This run uses the IHP SG13G2 PDK with a modified .lib file. The gates' delay, capacitance and power values were changed, so the results differ from those of the original IHP SG13G2. The other PDK files (.lef, .gds, wire RC) are unchanged.

`src/rtl/fifo_drain.sv`:
```
// Read-side FIFO controller: credit-limited read strobes, 2-entry output buffer, valid/ack output.
// Define FIFO_DRAIN_BURST_EN to compile in fixed-length bursts with a last flag and flush.
module fifo_drain #(
  parameter int DATA_BITS  = 32,
  parameter int COUNT_BITS = 8,
  parameter int BURST_LEN  = 4
) (
  input  logic                  clk,
  input  logic                  rst,
  input  logic                  fifo_empty,
  input  logic [COUNT_BITS-1:0] fifo_data_count,
  output logic                  fifo_en_r,
  input  logic [DATA_BITS-1:0]  fifo_data_r,
  input  logic                  flush,
  output logic [DATA_BITS-1:0]  out_data,
  output logic                  out_valid,
  input  logic                  out_ack,
  output logic                  out_last,
  output logic                  busy
);

  logic [1:0]           occ;
  logic [1:0]           occ_pop;
  logic [1:0]           held;
  logic                 vld_p1;
  logic                 last_p1;
  logic                 pop;
  logic                 credit_ok;
  logic                 burst_ok;
  logic                 tag_last;
  logic                 wr_tail;
  logic [DATA_BITS-1:0] head_data;
  logic [DATA_BITS-1:0] tail_data;
  logic                 head_last;
  logic                 tail_last;

  assign pop       = out_valid & out_ack;
  assign occ_pop   = occ - {1'b0, pop};
  // Words the buffer is committed to after this cycle's pop; never exceed two.
  assign held      = occ_pop + {1'b0, vld_p1};
  assign credit_ok = !fifo_empty && (held < 2'd2);
  assign fifo_en_r = !rst && credit_ok && burst_ok;

  // Stage p0 -> p1: read issued, data returns from the FIFO next cycle
  always_ff @(posedge clk) begin
    if (rst) begin
      vld_p1 <= 1'b0;
      occ    <= 2'd0;
    end else begin
      vld_p1 <= fifo_en_r;
      occ    <= held;
    end
  end

  always_ff @(posedge clk) begin
    last_p1 <= tag_last;
  end

  // Stage p1 -> buffer: capture behind any surviving entry so order is kept
  assign wr_tail = (occ_pop != 2'd0);

  always_ff @(posedge clk) begin
    if (pop) begin
      head_data <= tail_data;
      head_last <= tail_last;
    end
    if (vld_p1) begin
      if (wr_tail) begin
        tail_data <= fifo_data_r;
        tail_last <= last_p1;
      end else begin
        head_data <= fifo_data_r;
        head_last <= last_p1;
      end
    end
  end

  assign out_valid = (occ != 2'd0);
  assign out_data  = out_valid ? head_data : '0;
  assign out_last  = out_valid & head_last;

`ifdef FIFO_DRAIN_BURST_EN
  localparam logic [1:0] IDLE   = 2'd0;
  localparam logic [1:0] RUN    = 2'd1;
  localparam logic [1:0] FINISH = 2'd2;
  localparam logic [COUNT_BITS-1:0] BURST_CNT = COUNT_BITS'(BURST_LEN);

  logic [1:0]            state;
  logic [COUNT_BITS-1:0] rem;

  assign burst_ok = (state == RUN);
  assign tag_last = (rem == COUNT_BITS'(1));
  assign busy     = (state != IDLE);

  always_ff @(posedge clk) begin
    if (rst) begin
      state <= IDLE;
      rem   <= '0;
    end else begin
      case (state)
        IDLE: begin
          // A full burst wins over a flush request.
          if (fifo_data_count >= BURST_CNT) begin
            rem   <= BURST_CNT;
            state <= RUN;
          end else if (flush && !fifo_empty) begin
            rem   <= fifo_data_count;
            state <= RUN;
          end
        end
        RUN: begin
          if (fifo_en_r) begin
            rem <= rem - COUNT_BITS'(1);
            if (tag_last) state <= FINISH;
          end
        end
        FINISH: begin
          if (pop && out_last) state <= IDLE;
        end
        default: state <= IDLE;
      endcase
    end
  end
`else
  logic unused_inputs;

  assign burst_ok      = 1'b1;
  assign tag_last      = 1'b0;
  assign busy          = (occ != 2'd0) | vld_p1;
  assign unused_inputs = ^{flush, fifo_data_count};
`endif

endmodule

```
`config.mk`:
```
export PLATFORM = ihp-sg13g2
export DESIGN_NAME = fifo_drain
export DESIGN_NICKNAME = d
export VERILOG_FILES = /design/src/rtl/fifo_drain.sv
export SDC_FILE = /design/constraint.sdc
export NUM_CORES = 1
export LEC_CHECK = 0
export CAP_MARGIN = 20
export CORE_AREA = 18 18 168 171
export DETAILED_ROUTE_END_ITERATION = 7
export DIE_AREA = 0 0 186 189
export DONT_BUFFER_PORTS = 1
export GPL_ROUTABILITY_DRIVEN = 0
export HOLD_SLACK_MARGIN = 0.12
export LIB_FILES = /design/modified/sg13g2_stdcell_typ_1p20V_25C.lib
export PLACE_DENSITY = 0.42
export SKIP_LAST_GASP = 1
export SYNTH_ARGS = -nofsm -noshare
export SYNTH_HDL_FRONTEND = slang
export SYNTH_SLANG_ARGS = --single-unit
```
`constraint.sdc`:
```
create_clock -name clk -period 0.9 [get_ports clk]
set_input_delay 0.18 -clock clk [delete_from_list [all_inputs] [get_ports clk]]
set_output_delay 0.18 -clock clk [all_outputs]
set_load 0.005 [all_outputs]
```
`ihp-sg13g2_excerpts/config.mk`:
```
# Excerpt of ihp-sg13g2/config.mk
# The design's config.mk overrides what is set with ?=.
export DONT_USE_CELLS += \
sg13g2_lgcp_1 \
sg13g2_sighold \
sg13g2_slgcp_1 \
sg13g2_dfrbp_2
export CORE_MARGIN ?= 17.5
export PLACE_DENSITY ?= 0.65
export MIN_ROUTING_LAYER    ?= Metal2
export MAX_ROUTING_LAYER    ?= Metal5
```
`ihp-sg13g2_excerpts/tech.lef`:
```
# Excerpt of ihp-sg13g2/lef/sg13g2_tech.lef
LAYER Metal1
  TYPE ROUTING ;
  DIRECTION HORIZONTAL ;
  PITCH 0.42 ;
  WIDTH 0.16 ;
END Metal1
LAYER Metal2
  TYPE ROUTING ;
  DIRECTION VERTICAL ;
  PITCH 0.48 ;
  WIDTH 0.20 ;
END Metal2
LAYER Metal3
  TYPE ROUTING ;
  DIRECTION HORIZONTAL ;
  PITCH 0.42 ;
  WIDTH 0.20 ;
END Metal3
LAYER Metal4
  TYPE ROUTING ;
  DIRECTION VERTICAL ;
  PITCH 0.48 ;
  WIDTH 0.20 ;
END Metal4
LAYER Metal5
  TYPE ROUTING ;
  DIRECTION HORIZONTAL ;
  PITCH 0.42 ;
  WIDTH 0.20 ;
END Metal5
# Excerpt of ihp-sg13g2/lef/sg13g2_stdcell.lef
SITE CoreSite
  CLASS CORE ;
  SIZE 0.48 BY 3.78 ;
END CoreSite
```
`ihp-sg13g2_excerpts/setRC.tcl`:
```
# Excerpt of ihp-sg13g2/setRC.tcl
# Resistance in kohm and capacitance in pF, per um of wire. Final timing uses extracted values instead.
set_layer_rc -layer Metal2 -resistance 2.53519E-03 -capacitance 1.69121E-04
set_layer_rc -layer Metal3 -resistance 1.54329E-03 -capacitance 1.82832E-04
set_layer_rc -layer Metal4 -resistance 6.31424E-04 -capacitance 1.66454E-04
set_layer_rc -layer Metal5 -resistance 6.84051E-04 -capacitance 8.57431E-05
set_wire_rc -signal -resistance 2.07259E-03 -capacitance 1.73072E-04
set_wire_rc -clock -resistance 2.48603E-03 -capacitance 1.44812E-04
```
`ihp-sg13g2_excerpts/modified/cells.lib`:
```
/* Modified .lib (not the original IHP SG13G2 values) */
/* An excerpt, not the whole library; the values are the modified ones that the flow read. It holds,
   for a selection of cell families, the type with the most instances after synthesis of run 1. Some
   cells of the worst setup path after synthesis of run 1 are included. Some of that path's arcs
   have their delay table, with only the index points near the path's slews and loads. The other
   tables are samples, cut to their first index points. Everything else is left out. */
/* /design/modified/sg13g2_stdcell_typ_1p20V_25C.lib (modified) */
library (sg13g2_stdcell_typ_1p20V_25C) {
  delay_model : table_lookup;
  capacitive_load_unit (1,pf);
  leakage_power_unit : "1pW";
  time_unit : "1ns";
  voltage_unit : "1V";
  input_threshold_pct_fall : 50;
  input_threshold_pct_rise : 50;
  nom_voltage : 1.2;
  output_threshold_pct_fall : 50;
  output_threshold_pct_rise : 50;
  slew_lower_threshold_pct_fall : 20;
  slew_lower_threshold_pct_rise : 20;
  slew_upper_threshold_pct_fall : 80;
  slew_upper_threshold_pct_rise : 80;
  power_lut_template (POWER_7x7ds1) {
    variable_1 : input_transition_time;
    variable_2 : total_output_net_capacitance;
  }
  lu_table_template (TIMING_DELAY_7x7ds1) {
    variable_1 : input_net_transition;
    variable_2 : total_output_net_capacitance;
  }
  power_lut_template (passive_POWER_7x1ds1) {
    variable_1 : input_transition_time;
  }
  cell (sg13g2_a21oi_1) {
    area : 9.072;
    cell_leakage_power : 91.5816;
    pin (Y) {
      direction : "output";
      function : "!((A1*A2)+B1)";
      timing () {
        related_pin : "A1";
        timing_sense : negative_unate;
        timing_type : combinational;
        cell_rise (TIMING_DELAY_7x7ds1) {
          index_1 ("0.0186, 0.0966, 0.174");
          index_2 ("0.001, 0.0234, 0.039");
          values ( \
            "0.0511321, 0.194786, 0.292922", \
            "0.0791861, 0.230167, 0.328765", \
            "0.0945429, 0.259913, 0.359765" \
          );
        }
      }
    }
    pin (A1) {
      direction : "input";
      capacitance : 0.00388796;
    }
    pin (A2) {
      direction : "input";
      capacitance : 0.00393384;
    }
    pin (B1) {
      direction : "input";
      capacitance : 0.00371299;
    }
  }
  cell (sg13g2_and2_1) {
    area : 9.072;
    cell_leakage_power : 138.986;
    pin (X) {
      direction : "output";
      function : "(A*B)";
      timing () {
        related_pin : "A";
        timing_sense : positive_unate;
        timing_type : combinational;
        cell_rise (TIMING_DELAY_7x7ds1) {
          index_1 ("0.0186, 0.0966, 0.174");
          index_2 ("0.001, 0.0234");
          values ( \
            "0.0948054, 0.193167", \
            "0.140837, 0.24059", \
            "0.171044, 0.271979" \
          );
        }
      }
      internal_power () {
        related_pin : "B";
        rise_power (POWER_7x7ds1) {
          index_1 ("0.0186, 0.0966, 0.174");
          index_2 ("0.001, 0.0234, 0.039");
          values ( \
            "0.00603917, 0.00635022, 0.00635203", \
            "0.00584864, 0.00612708, 0.00620153", \
            "0.00581393, 0.00604604, 0.0060729" \
          );
        }
      }
    }
    pin (A) {
      direction : "input";
      capacitance : 0.0022883;
    }
    pin (B) {
      direction : "input";
      capacitance : 0.00228251;
    }
  }
  cell (sg13g2_buf_8) {
    area : 23.5872;
    cell_leakage_power : 761.959;
    pin (X) {
      direction : "output";
      function : "A";
      timing () {
        related_pin : "A";
        timing_sense : positive_unate;
        timing_type : combinational;
        cell_rise (TIMING_DELAY_7x7ds1) {
          index_1 ("0.0186, 0.0966, 0.174");
          index_2 ("0.001, 0.1872");
          values ( \
            "0.045255, 0.104256", \
            "0.0758796, 0.135833", \
            "0.0958036, 0.157347" \
          );
        }
      }
    }
    pin (A) {
      direction : "input";
      capacitance : 0.00813749;
    }
  }
  cell (sg13g2_dfrbpq_1) {
    area : 48.9888;
    cell_leakage_power : 403.308;
    pin (Q) {
      direction : "output";
      function : "IQ";
      timing () {
        related_pin : "CLK";
        timing_sense : non_unate;
        timing_type : rising_edge;
        cell_fall (TIMING_DELAY_7x7ds1) {
          index_1 ("0.0186, 0.0966");
          index_2 ("0.001, 0.0234, 0.039");
          values ( \
            "0.158914, 0.215392, 0.251043", \
            "0.197651, 0.254259, 0.290051" \
          );
        }
      }
    }
    pin (CLK) {
      direction : "input";
      capacitance : 0.00235423;
      internal_power () {
        rise_power (passive_POWER_7x1ds1) {
          index_1 ("0.0186, 0.0966");
          values ( \
            "0.012041, 0.0116199" \
          );
        }
      }
    }
    pin (D) {
      direction : "input";
      capacitance : 0.00120668;
    }
    pin (RESET_B) {
      direction : "input";
      capacitance : 0.00432366;
    }
    ff (IQ,IQN) {
      clear : "RESET_B'";
      clocked_on : "CLK";
      next_state : "D";
    }
  }
  cell (sg13g2_inv_1) {
    area : 5.4432;
    cell_leakage_power : 74.3438;
    pin (Y) {
      direction : "output";
      function : "!(A)";
      timing () {
        related_pin : "A";
        timing_sense : negative_unate;
        timing_type : combinational;
        cell_rise (TIMING_DELAY_7x7ds1) {
          index_1 ("0.0186, 0.0966");
          index_2 ("0.001, 0.0234");
          values ( \
            "0.0211816, 0.0874438", \
            "0.0410284, 0.1312" \
          );
        }
      }
    }
    pin (A) {
      direction : "input";
      capacitance : 0.00358431;
    }
  }
  cell (sg13g2_mux2_1) {
    area : 18.144;
    cell_leakage_power : 142.877;
    pin (X) {
      direction : "output";
      function : "(!S*A0)+(S*A1)";
      timing () {
        related_pin : "A1";
        timing_sense : positive_unate;
        timing_type : combinational;
        cell_fall (TIMING_DELAY_7x7ds1) {
          index_1 ("0.0186, 0.0966");
          index_2 ("0.001, 0.0234");
          values ( \
            "0.0863242, 0.152874", \
            "0.114521, 0.181949" \
          );
        }
      }
      internal_power () {
        related_pin : "S";
        rise_power (POWER_7x7ds1) {
          index_1 ("0.0186, 0.0966");
          index_2 ("0.001, 0.0234, 0.039");
          values ( \
            "0.00680758, 0.00709303, 0.00711365", \
            "0.00673907, 0.00701005, 0.00705385" \
          );
        }
      }
    }
    pin (A0) {
      direction : "input";
      capacitance : 0.0030308;
    }
    pin (A1) {
      direction : "input";
      capacitance : 0.00314422;
    }
    pin (S) {
      direction : "input";
      capacitance : 0.00550484;
    }
  }
  cell (sg13g2_nand2b_1) {
    area : 9.072;
    cell_leakage_power : 110.611;
    pin (Y) {
      direction : "output";
      function : "!(!A_N*B)";
      timing () {
        related_pin : "A_N";
        timing_sense : positive_unate;
        timing_type : combinational;
        cell_rise (TIMING_DELAY_7x7ds1) {
          index_1 ("0.0186, 0.0966");
          index_2 ("0.001, 0.0234");
          values ( \
            "0.0531317, 0.119914", \
            "0.0871499, 0.154515" \
          );
        }
      }
    }
    pin (A_N) {
      direction : "input";
      capacitance : 0.00224218;
    }
    pin (B) {
      direction : "input";
      capacitance : 0.00302537;
    }
  }
  cell (sg13g2_nor2b_2) {
    area : 12.7008;
    cell_leakage_power : 137.99;
    pin (Y) {
      direction : "output";
      function : "!(A+!B_N)";
      timing () {
        related_pin : "A";
        timing_sense : negative_unate;
        timing_type : combinational;
        cell_rise (TIMING_DELAY_7x7ds1) {
          index_1 ("0.0186, 0.0966, 0.174");
          index_2 ("0.001, 0.0468, 0.078");
          values ( \
            "0.0356374, 0.193625, 0.298227", \
            "0.0595141, 0.234602, 0.339366", \
            "0.0715757, 0.273554, 0.379812" \
          );
        }
      }
    }
    pin (A) {
      direction : "input";
      capacitance : 0.00629553;
    }
    pin (B_N) {
      direction : "input";
      capacitance : 0.00297532;
    }
  }
  cell (sg13g2_o21ai_1) {
    area : 9.072;
    cell_leakage_power : 116.509;
    pin (Y) {
      direction : "output";
      function : "!((A1+A2)*B1)";
      timing () {
        related_pin : "A2";
        timing_sense : negative_unate;
        timing_type : combinational;
        cell_rise (TIMING_DELAY_7x7ds1) {
          index_1 ("0.0186, 0.0966");
          index_2 ("0.001, 0.0234, 0.039");
          values ( \
            "0.0859712, 0.318055, 0.475892", \
            "0.129209, 0.370428, 0.528783" \
          );
        }
      }
    }
    pin (A1) {
      direction : "input";
      capacitance : 0.00431558;
    }
    pin (A2) {
      direction : "input";
      capacitance : 0.00427597;
    }
    pin (B1) {
      direction : "input";
      capacitance : 0.00410833;
    }
  }
  cell (sg13g2_or2_1) {
    area : 9.072;
    cell_leakage_power : 98.8097;
    pin (X) {
      direction : "output";
      function : "(A+B)";
      timing () {
        related_pin : "A";
        timing_sense : positive_unate;
        timing_type : combinational;
        cell_rise (TIMING_DELAY_7x7ds1) {
          index_1 ("0.0186, 0.0966");
          index_2 ("0.001, 0.0234, 0.039");
          values ( \
            "0.0586214, 0.127235, 0.172405", \
            "0.0972716, 0.166429, 0.211655" \
          );
        }
      }
    }
    pin (A) {
      direction : "input";
      capacitance : 0.00291312;
    }
    pin (B) {
      direction : "input";
      capacitance : 0.0027106;
    }
  }
  cell (sg13g2_tiehi) {
    area : 7.2576;
    cell_leakage_power : 45.8722;
    pin (L_HI) {
      direction : "output";
      function : "1";
    }
  }
}
```
# results with the modified .lib
-- Word-level counts from Yosys, hierarchy flattened
Index checks and enable logic that the tools add are counted.
- bitwise operators: 3
- mux-type cells: 7
- order comparisons: 1
- add/sub/neg operators: 2
- reductions and logical operators: 7
- operators with widths (operator ; number):
    two-way mux 32 bit ; 4
    nonzero test 2 bit ; 2
    two-way mux 1 bit ; 3
    adder 2 x 1 -> 2 bit ; 1
    AND 1 bit ; 2
    logical AND 1 bit ; 2
    logical NOT 1 bit ; 2
    less-than comparator 2 bit (second input constant) ; 1
    AND reduction 2 bit ; 1
    subtractor 2 x 1 -> 2 bit ; 1
    OR 1 bit ; 1
- flip-flop bits (word level): 68
- output and inout port bits: 36
- input port bits: 45
- logic and storage cells: 25

-- Depth between registers and ports, before layout
Gate-level depths: netlist of run 1.
- depth in word-level cells: 7
- gate-level depth with buffers: 5

-- Worst setup path before layout of run 1
No wires, ideal clock.
- kind: reg2reg
- from: reg occ[1]
- to: reg head_data[10]
- path slack: -0.004 ns
- library setup time: 0.124 ns
- data arrival time: 0.780 ns
- clock period less this slack: 0.904 ns
- stages on the path, launching flop included: 6
- path buffers: 2
- cell sequence: dfrbpq_1 > o21ai_1 > buf_4 > buf_8 > mux2_1 > mux2_1
- cells in the longest elaborated chain, start to end: 6
- elaborated cells between the ends (all ways): 7
- RTL lines (item ; RTL line ; RTL):
    start, declared ; 22 ; logic [1:0] occ;
    start signal, assigned ; 51 ; occ <= held;
    nonzero test 2 bit ; 78 ; assign out_valid = (occ != 2'd0);
    AND 1 bit ; 37 ; assign pop = out_valid & out_ack;
    subtractor 2 x 1 -> 2 bit ; 38 ; assign occ_pop = occ - {1'b0, pop};
    nonzero test 2 bit ; 60 ; assign wr_tail = (occ_pop != 2'd0);
    two-way mux 32 bit ; 68 ; if (wr_tail) begin
    two-way mux 32 bit * ; 67 ; if (vld_p1) begin
    end signal, assigned ; 64 ; head_data <= tail_data;
    end signal, assigned ; 72 ; head_data <= fifo_data_r;
    end, declared ; 32 ; logic [DATA_BITS-1:0] head_data;
Every way passes the cells marked *; elsewhere a longest branch is shown, timed or not.
A chain may end at the register's enable or synchronous reset.

-- Final worst setup path of run 1
- from: reg occ[1]
- to: out out_data[20]
- cells in the longest elaborated chain, start to end: 2
- RTL lines (item ; RTL line ; RTL):
    nonzero test 2 bit ; 78 ;
    net out_valid ; 16 ; output logic out_valid,
    two-way mux 32 bit ; 79 ; assign out_data = out_valid ? head_data : '0;
    end, declared ; 15 ; output logic [DATA_BITS-1:0] out_data,
The timed path passes the listed nets, and every way through them passes these cells.

-- Cells and area after synthesis of run 1, for the excerpt's cell types
- instances and area (library cell ; number ; area of all instances (um2)):
    dfrbpq_1 ; 68 ; 3331.2
    mux2_1 ; 65 ; 1179.4
    and2_1 ; 34 ; 308.4
    buf_8 ; 7 ; 165.1
    a21oi_1 ; 3 ; 27.2
    nand2b_1 ; 3 ; 27.2
    o21ai_1 ; 2 ; 18.1
    or2_1 ; 2 ; 18.1
    inv_1 ; 2 ; 10.9
    nor2b_2 ; 1 ; 12.7
    tiehi ; 1 ; 7.3
    types not in the excerpt (10) ; 49 ; 820.1
    all cells ; 237 ; 5925.8

-- Cell delays on the worst setup path before layout of run 1
No wires, ideal clock.
- kind: reg2reg
- clock arrival at the launching flip-flop: 0.0000 ns
- arcs (library cell ; pins ; transitions ; input slew (ns) ; fanout ; load (pF) ; cell delay (ns)):
    dfrbpq_1 ; CLK -> Q ; rise -> fall ; 0.0000 ; 7 ; 0.0230 ; 0.2051
    o21ai_1 ; A2 -> Y ; fall -> rise ; 0.0799 ; 1 ; 0.0037 ; 0.1484
    buf_4 ; A -> X ; rise -> rise ; 0.1193 ; 6 ; 0.0415 ; 0.1256
    buf_8 ; A -> X ; rise -> rise ; 0.0492 ; 10 ; 0.0556 ; 0.0746
    mux2_1 ; S -> X ; rise -> fall ; 0.0339 ; 1 ; 0.0031 ; 0.1347
    mux2_1 ; A1 -> X ; fall -> fall ; 0.0318 ; 1 ; 0.0012 ; 0.0917
- data arrival time: 0.7803 ns
- required time: 0.7761 ns
- path slack: -0.0042 ns

# results with the modified .lib
==> results of run 1 <==
## sequential cells by signal, summed over array words and instances (netlist names)
signal,count
vld_p1,1
head_last,1
occ,2
tail_data,32
head_data,32
## Yosys cell counts, drive strengths merged, types with 2 or more instances
library cell,number,area (µm²)
a21o,2,25.4
a21oi,3,27.2
and2,34,308
and3,2,25.4
buf,16,263
dfrbpq,68,3330
inv,2,10.9
mux2,96,1800
nand2b,3,27.2
nand3,2,18.1
o21ai,2,18.1
or2,3,29.0
## stage by stage
stage | instances | power (mW)
after floorplan | 304 | 6.16
after global placement | 324 | 6.35
after detailed placement | 324 | 6.37
after CTS | 396 | 11.3
after global routing | 398 | 11.6
final | 398 | 11.2
## routing by layer
metal	vias up	track usage, %
Metal2	872	10.3
Metal1	1133	-
Metal5	-	0
Metal4	0	0
Metal3	0	7.66
## cell families after synthesis
kind of cell,after synthesis
other,1
DFF,68
buffers and inverters,18
AOI/OAI and AO/OA,8
and+or+nand+nor,46
muxes,96
## power breakdown
group	internal, mW	switching (mW)
sequential	5.38	0.206
combinational	0.669	0.286
clock	3.64	1.04
total	9.69	1.53
## path summary, 6_finish.rpt
path | slack, ns | end | start
setup / recovery | -0.16 | out_data[20] | occ[1]$_SDFF_PP0_
hold / removal | 0.21 | occ[0]$_SDFF_PP0_ | out_ack
hold reg to reg | 0.33 | tail_data[7]$_DFFE_PP_ | tail_data[7]$_DFFE_PP_
setup reg to reg | -0.15 | head_data[30]$_DFF_P_ | occ[1]$_SDFF_PP0_
## worst reg2reg max path, delay by kind of cell, from the launching register on
kind,cells,stage delay (ns)
AO/OA/AOI/OAI,1,0.14
multiplexers,2,0.24
flip-flops,1,0.18
buffers and inverters,4,0.37
## timing repair
item	4_1_cts	5_1_grt
cloned	0	0
hold buffers	34	0
setup buffers	9	4
pin swaps	11	5
endpoints found under the hold margin	67	0
endpoints found under the setup margin	100	103
resized for setup	24	11
## final cells by class
class,count,area (µm²)
fill,1391,14100
sequential,68,3340
multi-input combinational,150,2330
timing repair buffer,81,1470
clock buffer,29,858
tie,68,494
inverter,2,10.9
==> summary.md, run 1 <==
| Metric | Value |
|---|---|
| Max-fanout violation count | 1 |
| Mux contribution to synthesized area | 30.3% |
| Sum Neg Setup Slack | -13.73 ns |
| Delay-heaviest family, CP | simple AND/OR/NAND/NOR gates |
| IO buf count | 0 |
| First-pass GRT wire length | 16.4 mm |
| Failing checks | max-fanout violations, negative setup slack |
| Fin util | 37.5% |
| Seq/Total Area, Yosys | 56.2% |
| Ys Warns | 1 |
| Netlist Area Pre-Place | 0.00593 mm² |
| CTS Buffer Depth | 2 |
| Final ANT Viol Nets | 0 |
| Wirelength per Cell | 26.6 µm |
| CP max stage cell | dfrbpq_2 |
| Pleak | between 700 and 800 nW |
| Hold Violations, Final | 0 |
| Hold path depth | 3 |
| Least-Margin Pin Slew | 0.158 ns |
| Initial Utilization | between 20% and 30% |
| Hold Slack | 0.210 ns |
| CTS H-tree lvls | 4 |
| Top FF cell, synth | dfrbpq_1 |
| Share of cells above drive strength 1 | 26.4% |
| Simple-Gate Fraction of Synth Area | 7.32% |
| Synthesis-stage register bit count | 68 |
| Largest family of logic cells by synthesized area | multiplexers |
| Final Skew | approximately 0.0084 ns |
| Commonest non-fill, non-tap cells in the layout | 68 x tiehi, 65 x mux2_1, 65 x dfrbpq_1 |
| Top routing layer used | Metal3 |
| Drt drc | 0 |
| Iter 0 DRT Violations | 35 |
| Max-slew headroom | 93.7% |
| Mean Syn Cell Area | 25.0 µm² |
| Antenna fix cells | 0 |
| Crit path launch type | flip-flop |
| Area after DPL | around 0.0067 mm² |
| Via density | about 5.0 |
| Commonest non-fill, non-tap cell in the layout | tiehi |
| Core Region | 0.0226 mm² |
| CP peak stage delay | about 0.18 ns |
| Row count | 40 |
| Hold Path Class | input port to flip-flop |
| IO Pins | 81 |
| Number of buffers created by CTS | 17 |
| Final HPWL DP | between 7 and 8 mm |
| WL Metal2 | 5.55 mm |
| Pre-CTS setup slack | -0.0976 ns |
| Die height | ~190 µm |
| Worst-path clk slew | 0.02 ns |
| DR pass1 iterations | 4 |
| VDD IR-drop max | slightly below 9000 µV |
| WP data arrival | 0.88 ns |
| Worst path bufs/invs | 3 |
| Critical-path cell list | buf_1 > or2_2 > buf_8 > buf_16 > and2_1 |
| Vias in the first global route | 2305 |
| Max_cap viols | 0 |
| Die X | 186 µm |
| Crit path kind | flip-flop to output pin |
| Overflow left after global routing | 0 |
| Clk root buf | buf_8 |
| CTS Sinks | 68 |
| Fmax | 940 MHz |
| Final slew viol count | 0 |
| TritonCTS clock tree | built |
| Final period utilization | 118% |
| Worst setup EP type | output pin |
| RSZ-0062 raised after global routing | yes |
| Fin crit period | between 1 and 1.5 ns |
| Worst-Skew Late Latency | 0.23 ns |
| R2R depth | 7 |
| Worst EP required | 0.72 ns |
| Post-synthesis xor/xnor area fraction | 0% |
| WL Metal3 | a little over 5 mm |
| Final WS setup | -0.163 ns |
| DR WL Metal4 | 0 µm |
| Fin nets | 433 |
| Endpoints failing setup | 100 |
| Finished Cell Area | 0.00850 mm² |
| Pwr Density | 1320 mW/mm² |
| Largest net degree at the start of global routing | 17 |
| Via count | 2005 |
| Status | finished with violations |
| Synth Instances | 237 |
| Compound-gate portion of the synthesized area | 1.38% |
| Area grow syn2layout | 43.4% |
| Stages on worst setup path | 5 |
| Die Area | 0.0352 mm² |
| Post-synthesis cell type count | 21 |
| Maximum fanout along the worst path | 8 |
| Detailed Route WL | 10.6 mm |
| All-Layer GR Usage | 4.43% |
| Initial antenna violation count | 0 |
| TAP cells | 0 |
Power figures use the tool's default switching activity.
==> run 2, diff against run 1 <==
--- a/config.mk
+++ b/config.mk
@@ -14,6 +14,7 @@
 export HOLD_SLACK_MARGIN = 0.12
 export LIB_FILES = /design/modified/sg13g2_stdcell_typ_1p20V_25C.lib
 export PLACE_DENSITY = 0.42
+export SETUP_SLACK_MARGIN = 0.15
 export SKIP_LAST_GASP = 1
 export SYNTH_ARGS = -nofsm -noshare
 export SYNTH_HDL_FRONTEND = slang
# results with the modified .lib
==> summary.md, run 2 (synthesis gave the netlist of run 1 again) <==
| Metric | Value |
|---|---|
| All-Layer GR Usage | 4.54% (+0.11 points) |
| Failing checks | max-fanout violations, negative setup slack |
| Commonest non-fill, non-tap cells in the layout | 68 x tiehi, 65 x mux2_1, 65 x dfrbpq_1 |
| Crit path launch type | flip-flop |
| Register Area | 0.00334 mm² (unchanged) |
| Worst-path clk slew | 0.02 ns (about the same) |
| Global routing's busiest layer | Metal2 |
| Max-fanout violation count | 1 (unchanged) |
| CTS H-tree lvls | 4 (unchanged) |
| Hold Path Class | input port to flip-flop |
| Final non-filler cell total | 418 (+5.0%) |
| Largest registers | head_data: 32 flops, tail_data: 32 flops, occ: 2 flops |
| Crit path kind | flip-flop to flip-flop |
| VDD IR-drop max | 17200 µV (+94%) |
| Hold Slack | 0.110 ns (-0.101 ns) |
| Worst EP required | 1.01 ns (+0.29 ns) |
| WL Metal3 | 5.09 mm (+1.0%) |
| Share of cells above drive strength 1 | 28.9% (+2.6 points) |
| Iter 0 DRT Violations | 52 (+49%) |
| Fmax | 887 MHz (-5.7%) |
| Row count | 40 (unchanged) |
| WL Metal2 | 5.81 mm (+4.6%) |
| Worst setup EP type | flip-flop |
| Final HPWL DP | 7.77 mm (+1.2%) |
| Clk root buf | buf_8 |
| DR WL Metal4 | 0 µm (unchanged) |
| Overflow left after global routing | 0 (unchanged) |
| Least-Margin Pin Slew | 0.172 ns (+0.0139 ns) |
| Pleak | 765 nW (-1.4%) |
| Pwr Density | 1280 mW/mm² (-2.9%) |
| Area after DPL | 0.00664 mm² (-0.16%) |
| Die X | 186 µm (unchanged) |
| Maximum fanout along the worst path | 2 (-6) |
| CTS Sinks | 68 (unchanged) |
| R2R depth | 11 (+4) |
| Final slew viol count | 0 (unchanged) |
| Core Region | 0.0226 mm² (unchanged) |
| Largest net degree at the start of global routing | 17 (unchanged) |
| # hold bufs at CTS | 33 (-2.9%) |
| Endpoints failing setup | 103 (+3.0%) |
| Hold Violations, Final | 0 (unchanged) |
| CTS Buffer Depth | 2 (unchanged) |
| RSZ-0062 raised after global routing | yes |
| Via count | 2026 (+1.0%) |
| Wirelength per Cell | 26.1 µm (-2.0%) |
| Finished Cell Area | 0.00885 mm² (+4.2%) |
| Vias in the first global route | 2382 (+3.3%) |
| Metal2 Use GR | 10.5% (+0.26 points) |
| IO Pins | 81 (unchanged) |
| Max-slew headroom | 93.1% (-0.55 points) |
| Number of buffers created by CTS | 17 (unchanged) |
| Fin util | 39.1% (+1.6 points) |
| Fin nets | 450 (+3.9%) |
| Metal4 track demand over resource | 0% (unchanged) |
| Final ANT Viol Nets | 0 (unchanged) |
| Commonest non-fill, non-tap cell in the layout | tiehi |
| TAP cells | 0 (unchanged) |
| Via density | 4.85 (-3.8%) |
| Final Skew | 0.0272 ns (+0.0187 ns) |
| Die height | 189 µm (unchanged) |
| Placed Cells | 321 (-0.93%) |
| WP data arrival | 1.24 ns (+0.36 ns) |
| Fin crit period | 1.13 ns (+0.0644 ns) |
| Filler instances | 1364 (-1.9%) |
| Crit Reg-Reg Startpoint | occ[1]$_SDFF_PP0_ |
| DR pass1 iterations | 3 (-1) |
| Initial antenna violation count | 0 (unchanged) |
| Die Area | 0.0352 mm² (unchanged) |
| Worst-Skew Late Latency | 0.24 ns (about the same) |
| Final period utilization | 125% (+7.2 points) |
| Status | finished with violations |
| R2R Path End | occ[1]$_SDFF_PP0_ |
| Final WS setup | -0.228 ns (-0.0644 ns) |
| TritonCTS clock tree | built |
| Total Power | 11.3 mW (+1.1%) |
| Area grow syn2layout | 49.4% |
| Metal3 Use GR | 7.83% (+0.17 points) |
| IO buf count | 0 (unchanged) |
| FF-to-FF setup slack | -0.23 ns (-0.08 ns) |
| Max_cap viols | 0 (unchanged) |
| Antenna fix cells | 0 (unchanged) |
| Drt drc | 0 (unchanged) |
| Critical Path Source | occ[1]$_SDFF_PP0_ |
| Detailed Route WL | 10.9 mm (+2.9%) |
| First-pass GRT wire length | 16.9 mm (+2.8%) |
| Initial Utilization | 26.2% (unchanged) |
| Worst setup path end | occ[1]$_SDFF_PP0_ |
| Multi-input gate area | 0.00233 mm² (+0.31%) |
==> run 2: cell count changes in the layout (fill, tap and decap cells not counted), sizes merged <==
cell,change
buf,+21
dlygate4sd3,-1
==> run 2: worst max-delay path, stage by stage, from the launching register on <==
cell	delay, ns
dfrbpq_2	0.19
buf_8	0.06
buf_2	0.06
and2_1	0.11
a22oi_1	0.09
buf_2	0.09
buf_1	0.05
buf_1	0.05
buf_1	0.05
buf_1	0.05
buf_2	0.06
and3_1	0.15
==> run 2: worst min path at each step <==
stage | from | endpoint | slack [ns] | cells past startpoint
2_1_floorplan | rst | occ[0]$_SDFF_PP0_ | 0.23 | 1
3_3_place_gp | rst | occ[0]$_SDFF_PP0_ | 0.24 | 1
3_5_place_dp | rst | occ[0]$_SDFF_PP0_ | 0.24 | 1
4_1_cts | fifo_empty | vld_p1$_SDFF_PP0_ | 0.08 | 2
5_1_grt | fifo_empty | vld_p1$_SDFF_PP0_ | 0.03 | 2
6_report | fifo_empty | vld_p1$_SDFF_PP0_ | 0.11 | 2
==> run 2: metrics by stage <==
stage          TNS (ns)  worst slack [ns]
2_1_floorplan         0           0.00693
3_3_place_gp      -6.30            -0.188
3_5_place_dp      -7.00            -0.216
4_1_cts          -15.06            -0.216
5_1_grt          -28.42            -0.351
6_report         -15.41            -0.228
==> run 2: area by class of cell <==
cell class / instances / area share, %
clock buffer: 32 / 9.94
multi-input combinational: 150 / 26.4
inverter: 2 / 0.143
tie: 68 / 5.57
sequential: 68 / 37.7
timing repair buffer: 98 / 20.3
==> run 2: timing repair <==
action / in CTS / in global routing
endpoints found under the hold margin: 67 / 1
gates resized for setup: 35 / 21
setup endpoints to repair: 103 / 104
pin swaps: 17 / 7
setup buffers: 21 / 11
==> run 2: routing by layer <==
metal	up-vias	share of wire, %
Metal5	-	0
Metal4	0	0
Metal3	0	47
Metal2	860	53
Metal1	1166	-
==> run 2: report_power, final <==
part           switching (mW)  internal, mW
clock network            1.06          3.70
logic                   0.294         0.710
registers               0.204          5.38
==> run 3, diff against run 2 <==
--- a/config.mk
+++ b/config.mk
@@ -6,14 +6,16 @@
 export NUM_CORES = 1
 export LEC_CHECK = 0
 export CAP_MARGIN = 20
-export CORE_AREA = 18 18 168 171
+export CORE_AREA = 18 18 197 146
 export DETAILED_ROUTE_END_ITERATION = 7
-export DIE_AREA = 0 0 186 189
+export DIE_AREA = 0 0 215 164
 export DONT_BUFFER_PORTS = 1
 export GPL_ROUTABILITY_DRIVEN = 0
 export HOLD_SLACK_MARGIN = 0.12
 export LIB_FILES = /design/modified/sg13g2_stdcell_typ_1p20V_25C.lib
 export PLACE_DENSITY = 0.42
+export RECOVER_POWER = 25
+export REMOVE_ABC_BUFFERS = 1
 export SETUP_SLACK_MARGIN = 0.15
 export SKIP_LAST_GASP = 1
 export SYNTH_ARGS = -nofsm -noshare
# results with the modified .lib
==> summary.md, run 3 (synthesis gave the netlist of run 1 again) <==
| Metric | Value |
|---|---|
| Status | finished with violations |
| Failing checks | max-fanout violations, negative setup slack |
| Pwr Density | 1290 mW/mm² (+0.71%) |
| Area grow syn2layout | 47.1% |
| # hold bufs at CTS | 33 (unchanged) |
| Hold path depth | 2 (unchanged) |
| Worst setup EP type | output pin |
| Switching portion of total power | 13.7% (-0.086 points) |
| Fmax | 931 MHz (+5.0%) |
| Crit path kind | flip-flop to output pin |
| Iter 0 DRT Violations | 51 (-1.9%) |
| WP data arrival | 0.89 ns (-0.35 ns) |
| Commonest non-fill, non-tap cell in the layout | tiehi |
| Clock power frac | 41.6% (-0.4 points) |
| Wirelength per Cell | 26.5 µm (+1.8%) |
| Final period utilization | 119% (-5.9 points) |
| Pint | 9.71 mW (-0.74%) |
| Filler instances | 1347 (-1.2%) |
| Detailed Route WL | 10.9 mm (+0.29%) |
| Die height | 164 µm (-13%) |
| CTS H-tree lvls | 4 (unchanged) |
| TAP cells | 0 (unchanged) |
| Worst EP required | 0.72 ns (-0.29 ns) |
| Largest registers | head_data: 32 flops, tail_data: 32 flops, occ: 2 flops |
| Max-slew headroom | 94.2% (+1.1 points) |
| Endpoints failing setup | 103 (unchanged) |
| R2R Path End | head_data[17]$_DFF_P_ |
| Die X | 215 µm (+16%) |
| Drt drc | 0 (unchanged) |
| Via count | 2033 (+0.35%) |
| Pleak | 750 nW (-1.9%) |
| Worst path bufs/invs | 3 (-5) |
| Initial Utilization | 26.6% (+0.43 points) |
| Share of power burned in registers | 49.6% (+0.4 points) |
| Final WS setup | -0.174 ns (+0.0534 ns) |
| Via density | 4.93 (+1.8%) |
| Number of buffers created by CTS | 17 (unchanged) |
| Clk root buf | buf_8 |
| Final Skew | 0.00450 ns (-0.0227 ns) |
| Crit path top cell by count | buf_2 |
| Crit Reg-Reg Startpoint | occ[1]$_SDFF_PP0_ |
| Total Power | 11.3 mW (-0.84%) |
| CTS Sinks | 68 (unchanged) |
| IO Pins | 81 (unchanged) |
| Hold Path Class | input port to flip-flop |
| Fin crit period | 1.07 ns (-0.0534 ns) |
| Worst-path clk slew | 0.02 ns (about the same) |
| Share of cells above drive strength 1 | 29.1% (+0.18 points) |
| CP peak stage delay | 0.19 ns (about the same) |
| Critical-path cell list | buf_2 > buf_2 > and2_1 > a22oi_1 > buf_2 > a21oi_2 |
| Min-delay src | fifo_empty |
| Max_cap viols | 0 (unchanged) |
| FF-to-FF setup slack | -0.17 ns (+0.05 ns) |
| CP max stage cell | dfrbpq_2 |
| Final ANT Viol Nets | 0 (unchanged) |
| Overflow left after global routing | 0 (unchanged) |
| Initial antenna violation count | 0 (unchanged) |
| Delay-heaviest family, CP | buffers and inverters |
| Max-fanout violation count | 1 (unchanged) |
| Core Region | 0.0223 mm² (-1.6%) |
| Die Area | 0.0353 mm² (+0.30%) |
| Hold EP | vld_p1$_SDFF_PP0_ |
| Row count | 33 (-18%) |
| Largest net degree at the start of global routing | 17 (unchanged) |
| RSZ-0062 raised after global routing | yes |
| Pre-CTS setup slack | -0.0894 ns (+0.127 ns) |
| Fin nets | 447 (-0.67%) |
| TritonCTS clock tree | built |
| Crit path launch type | flip-flop |
| Maximum fanout along the worst path | 2 (unchanged) |
| Final HPWL DP | 8.07 mm (+3.9%) |
| Antenna fix cells | 0 (unchanged) |
| Final slew viol count | 0 (unchanged) |
| Vias in the first global route | 2385 (+0.13%) |
| Net switching power | 1.54 mW (-1.5%) |
| IO buf count | 0 (unchanged) |
| VDD IR-drop max | 16900 µV (-1.8%) |
| CTS Buffer Depth | 2 (unchanged) |
| Sum Neg Setup Slack | -13.93 ns (+1.48 ns) |
| Logic pwr share | 8.7% (about the same) |
| All-Layer GR Usage | 4.41% (-0.12 points) |
| DR pass1 iterations | 3 (unchanged) |
| Hold Violations, Final | 0 (unchanged) |
| Least-Margin Pin Slew | 0.145 ns (-0.0272 ns) |
| R2R depth | 8 (-3) |
| Commonest non-fill, non-tap cells in the layout | 68 x tiehi, 65 x mux2_1, 65 x dfrbpq_1 |
| First-pass GRT wire length | 16.7 mm (-0.98%) |
| Worst-Skew Late Latency | 0.23 ns (about the same) |
[run 3: layout make-up]
cell class | instances | area, µm² | area share [%]
tie | 68 | 494 | 5.66
inverter | 2 | 12.7 | 0.146
multi-input combinational | 150 | 2330 | 26.8
timing repair buffer | 95 | 1680 | 19.3
clock buffer | 29 | 858 | 9.85
sequential | 68 | 3340 | 38.3
[run 3: per-stage QoR]
step	instances	utilization [%]	cell area [µm²]	hold WS, ns
2_1_floorplan	288	-	6150	0.235
3_3_place_gp	332	30.0	6680	0.241
3_5_place_dp	332	30.0	6680	0.240
4_1_cts	412	38.8	8630	0.0983
5_1_grt	412	39.1	8720	0.103
6_report	412	39.1	8720	0.122
[run 3: worst max path at each step]
stage	start	end	slack (ns)	depth (start not counted)
CTS	occ[1]$_SDFF_PP0_	out_data[27]	-0.20	5
global placement	occ[0]$_SDFF_PP0_	tail_data[16]$_DFFE_PP_	-0.11	5
floorplan	occ[1]$_SDFF_PP0_	head_last$_DFF_P_	-1.92	2
global route	occ[0]$_SDFF_PP0_	out_data[17]	-0.24	5
finish	occ[1]$_SDFF_PP0_	fifo_en_r	-0.17	6
detailed placement	occ[0]$_SDFF_PP0_	tail_data[22]$_DFFE_PP_	-0.09	5
[run 3: metal layers]
metal   vias to the layer above  routed length (µm)  track usage [%]
Metal2                      875                5580             9.95
Metal3                        2                5350             7.90
Metal1                     1156                   -                -
Metal4                        0                   2                0
Metal5                        -                   0                0
[run 3: timing repair]
| action | 4_1_cts | 5_1_grt |
|---|---|---|
| resized for setup | 52 | 14 |
| setup buffers | 18 | 0 |
| pin swaps | 17 | 5 |
| endpoints found under the hold margin | 67 | 1 |
| endpoints found under the setup margin | 104 | 104 |
[run 3: power groups by stage]
stage / logic (mW) / clock network, mW / registers [mW]
floorplan: 0.616 / 0 / 5.54
global route: 1.08 / 4.95 / 5.65
detailed placement: 0.756 / 0 / 5.62
finish: 0.982 / 4.68 / 5.58
global placement: 0.748 / 0 / 5.61
CTS: 0.981 / 4.80 / 5.59
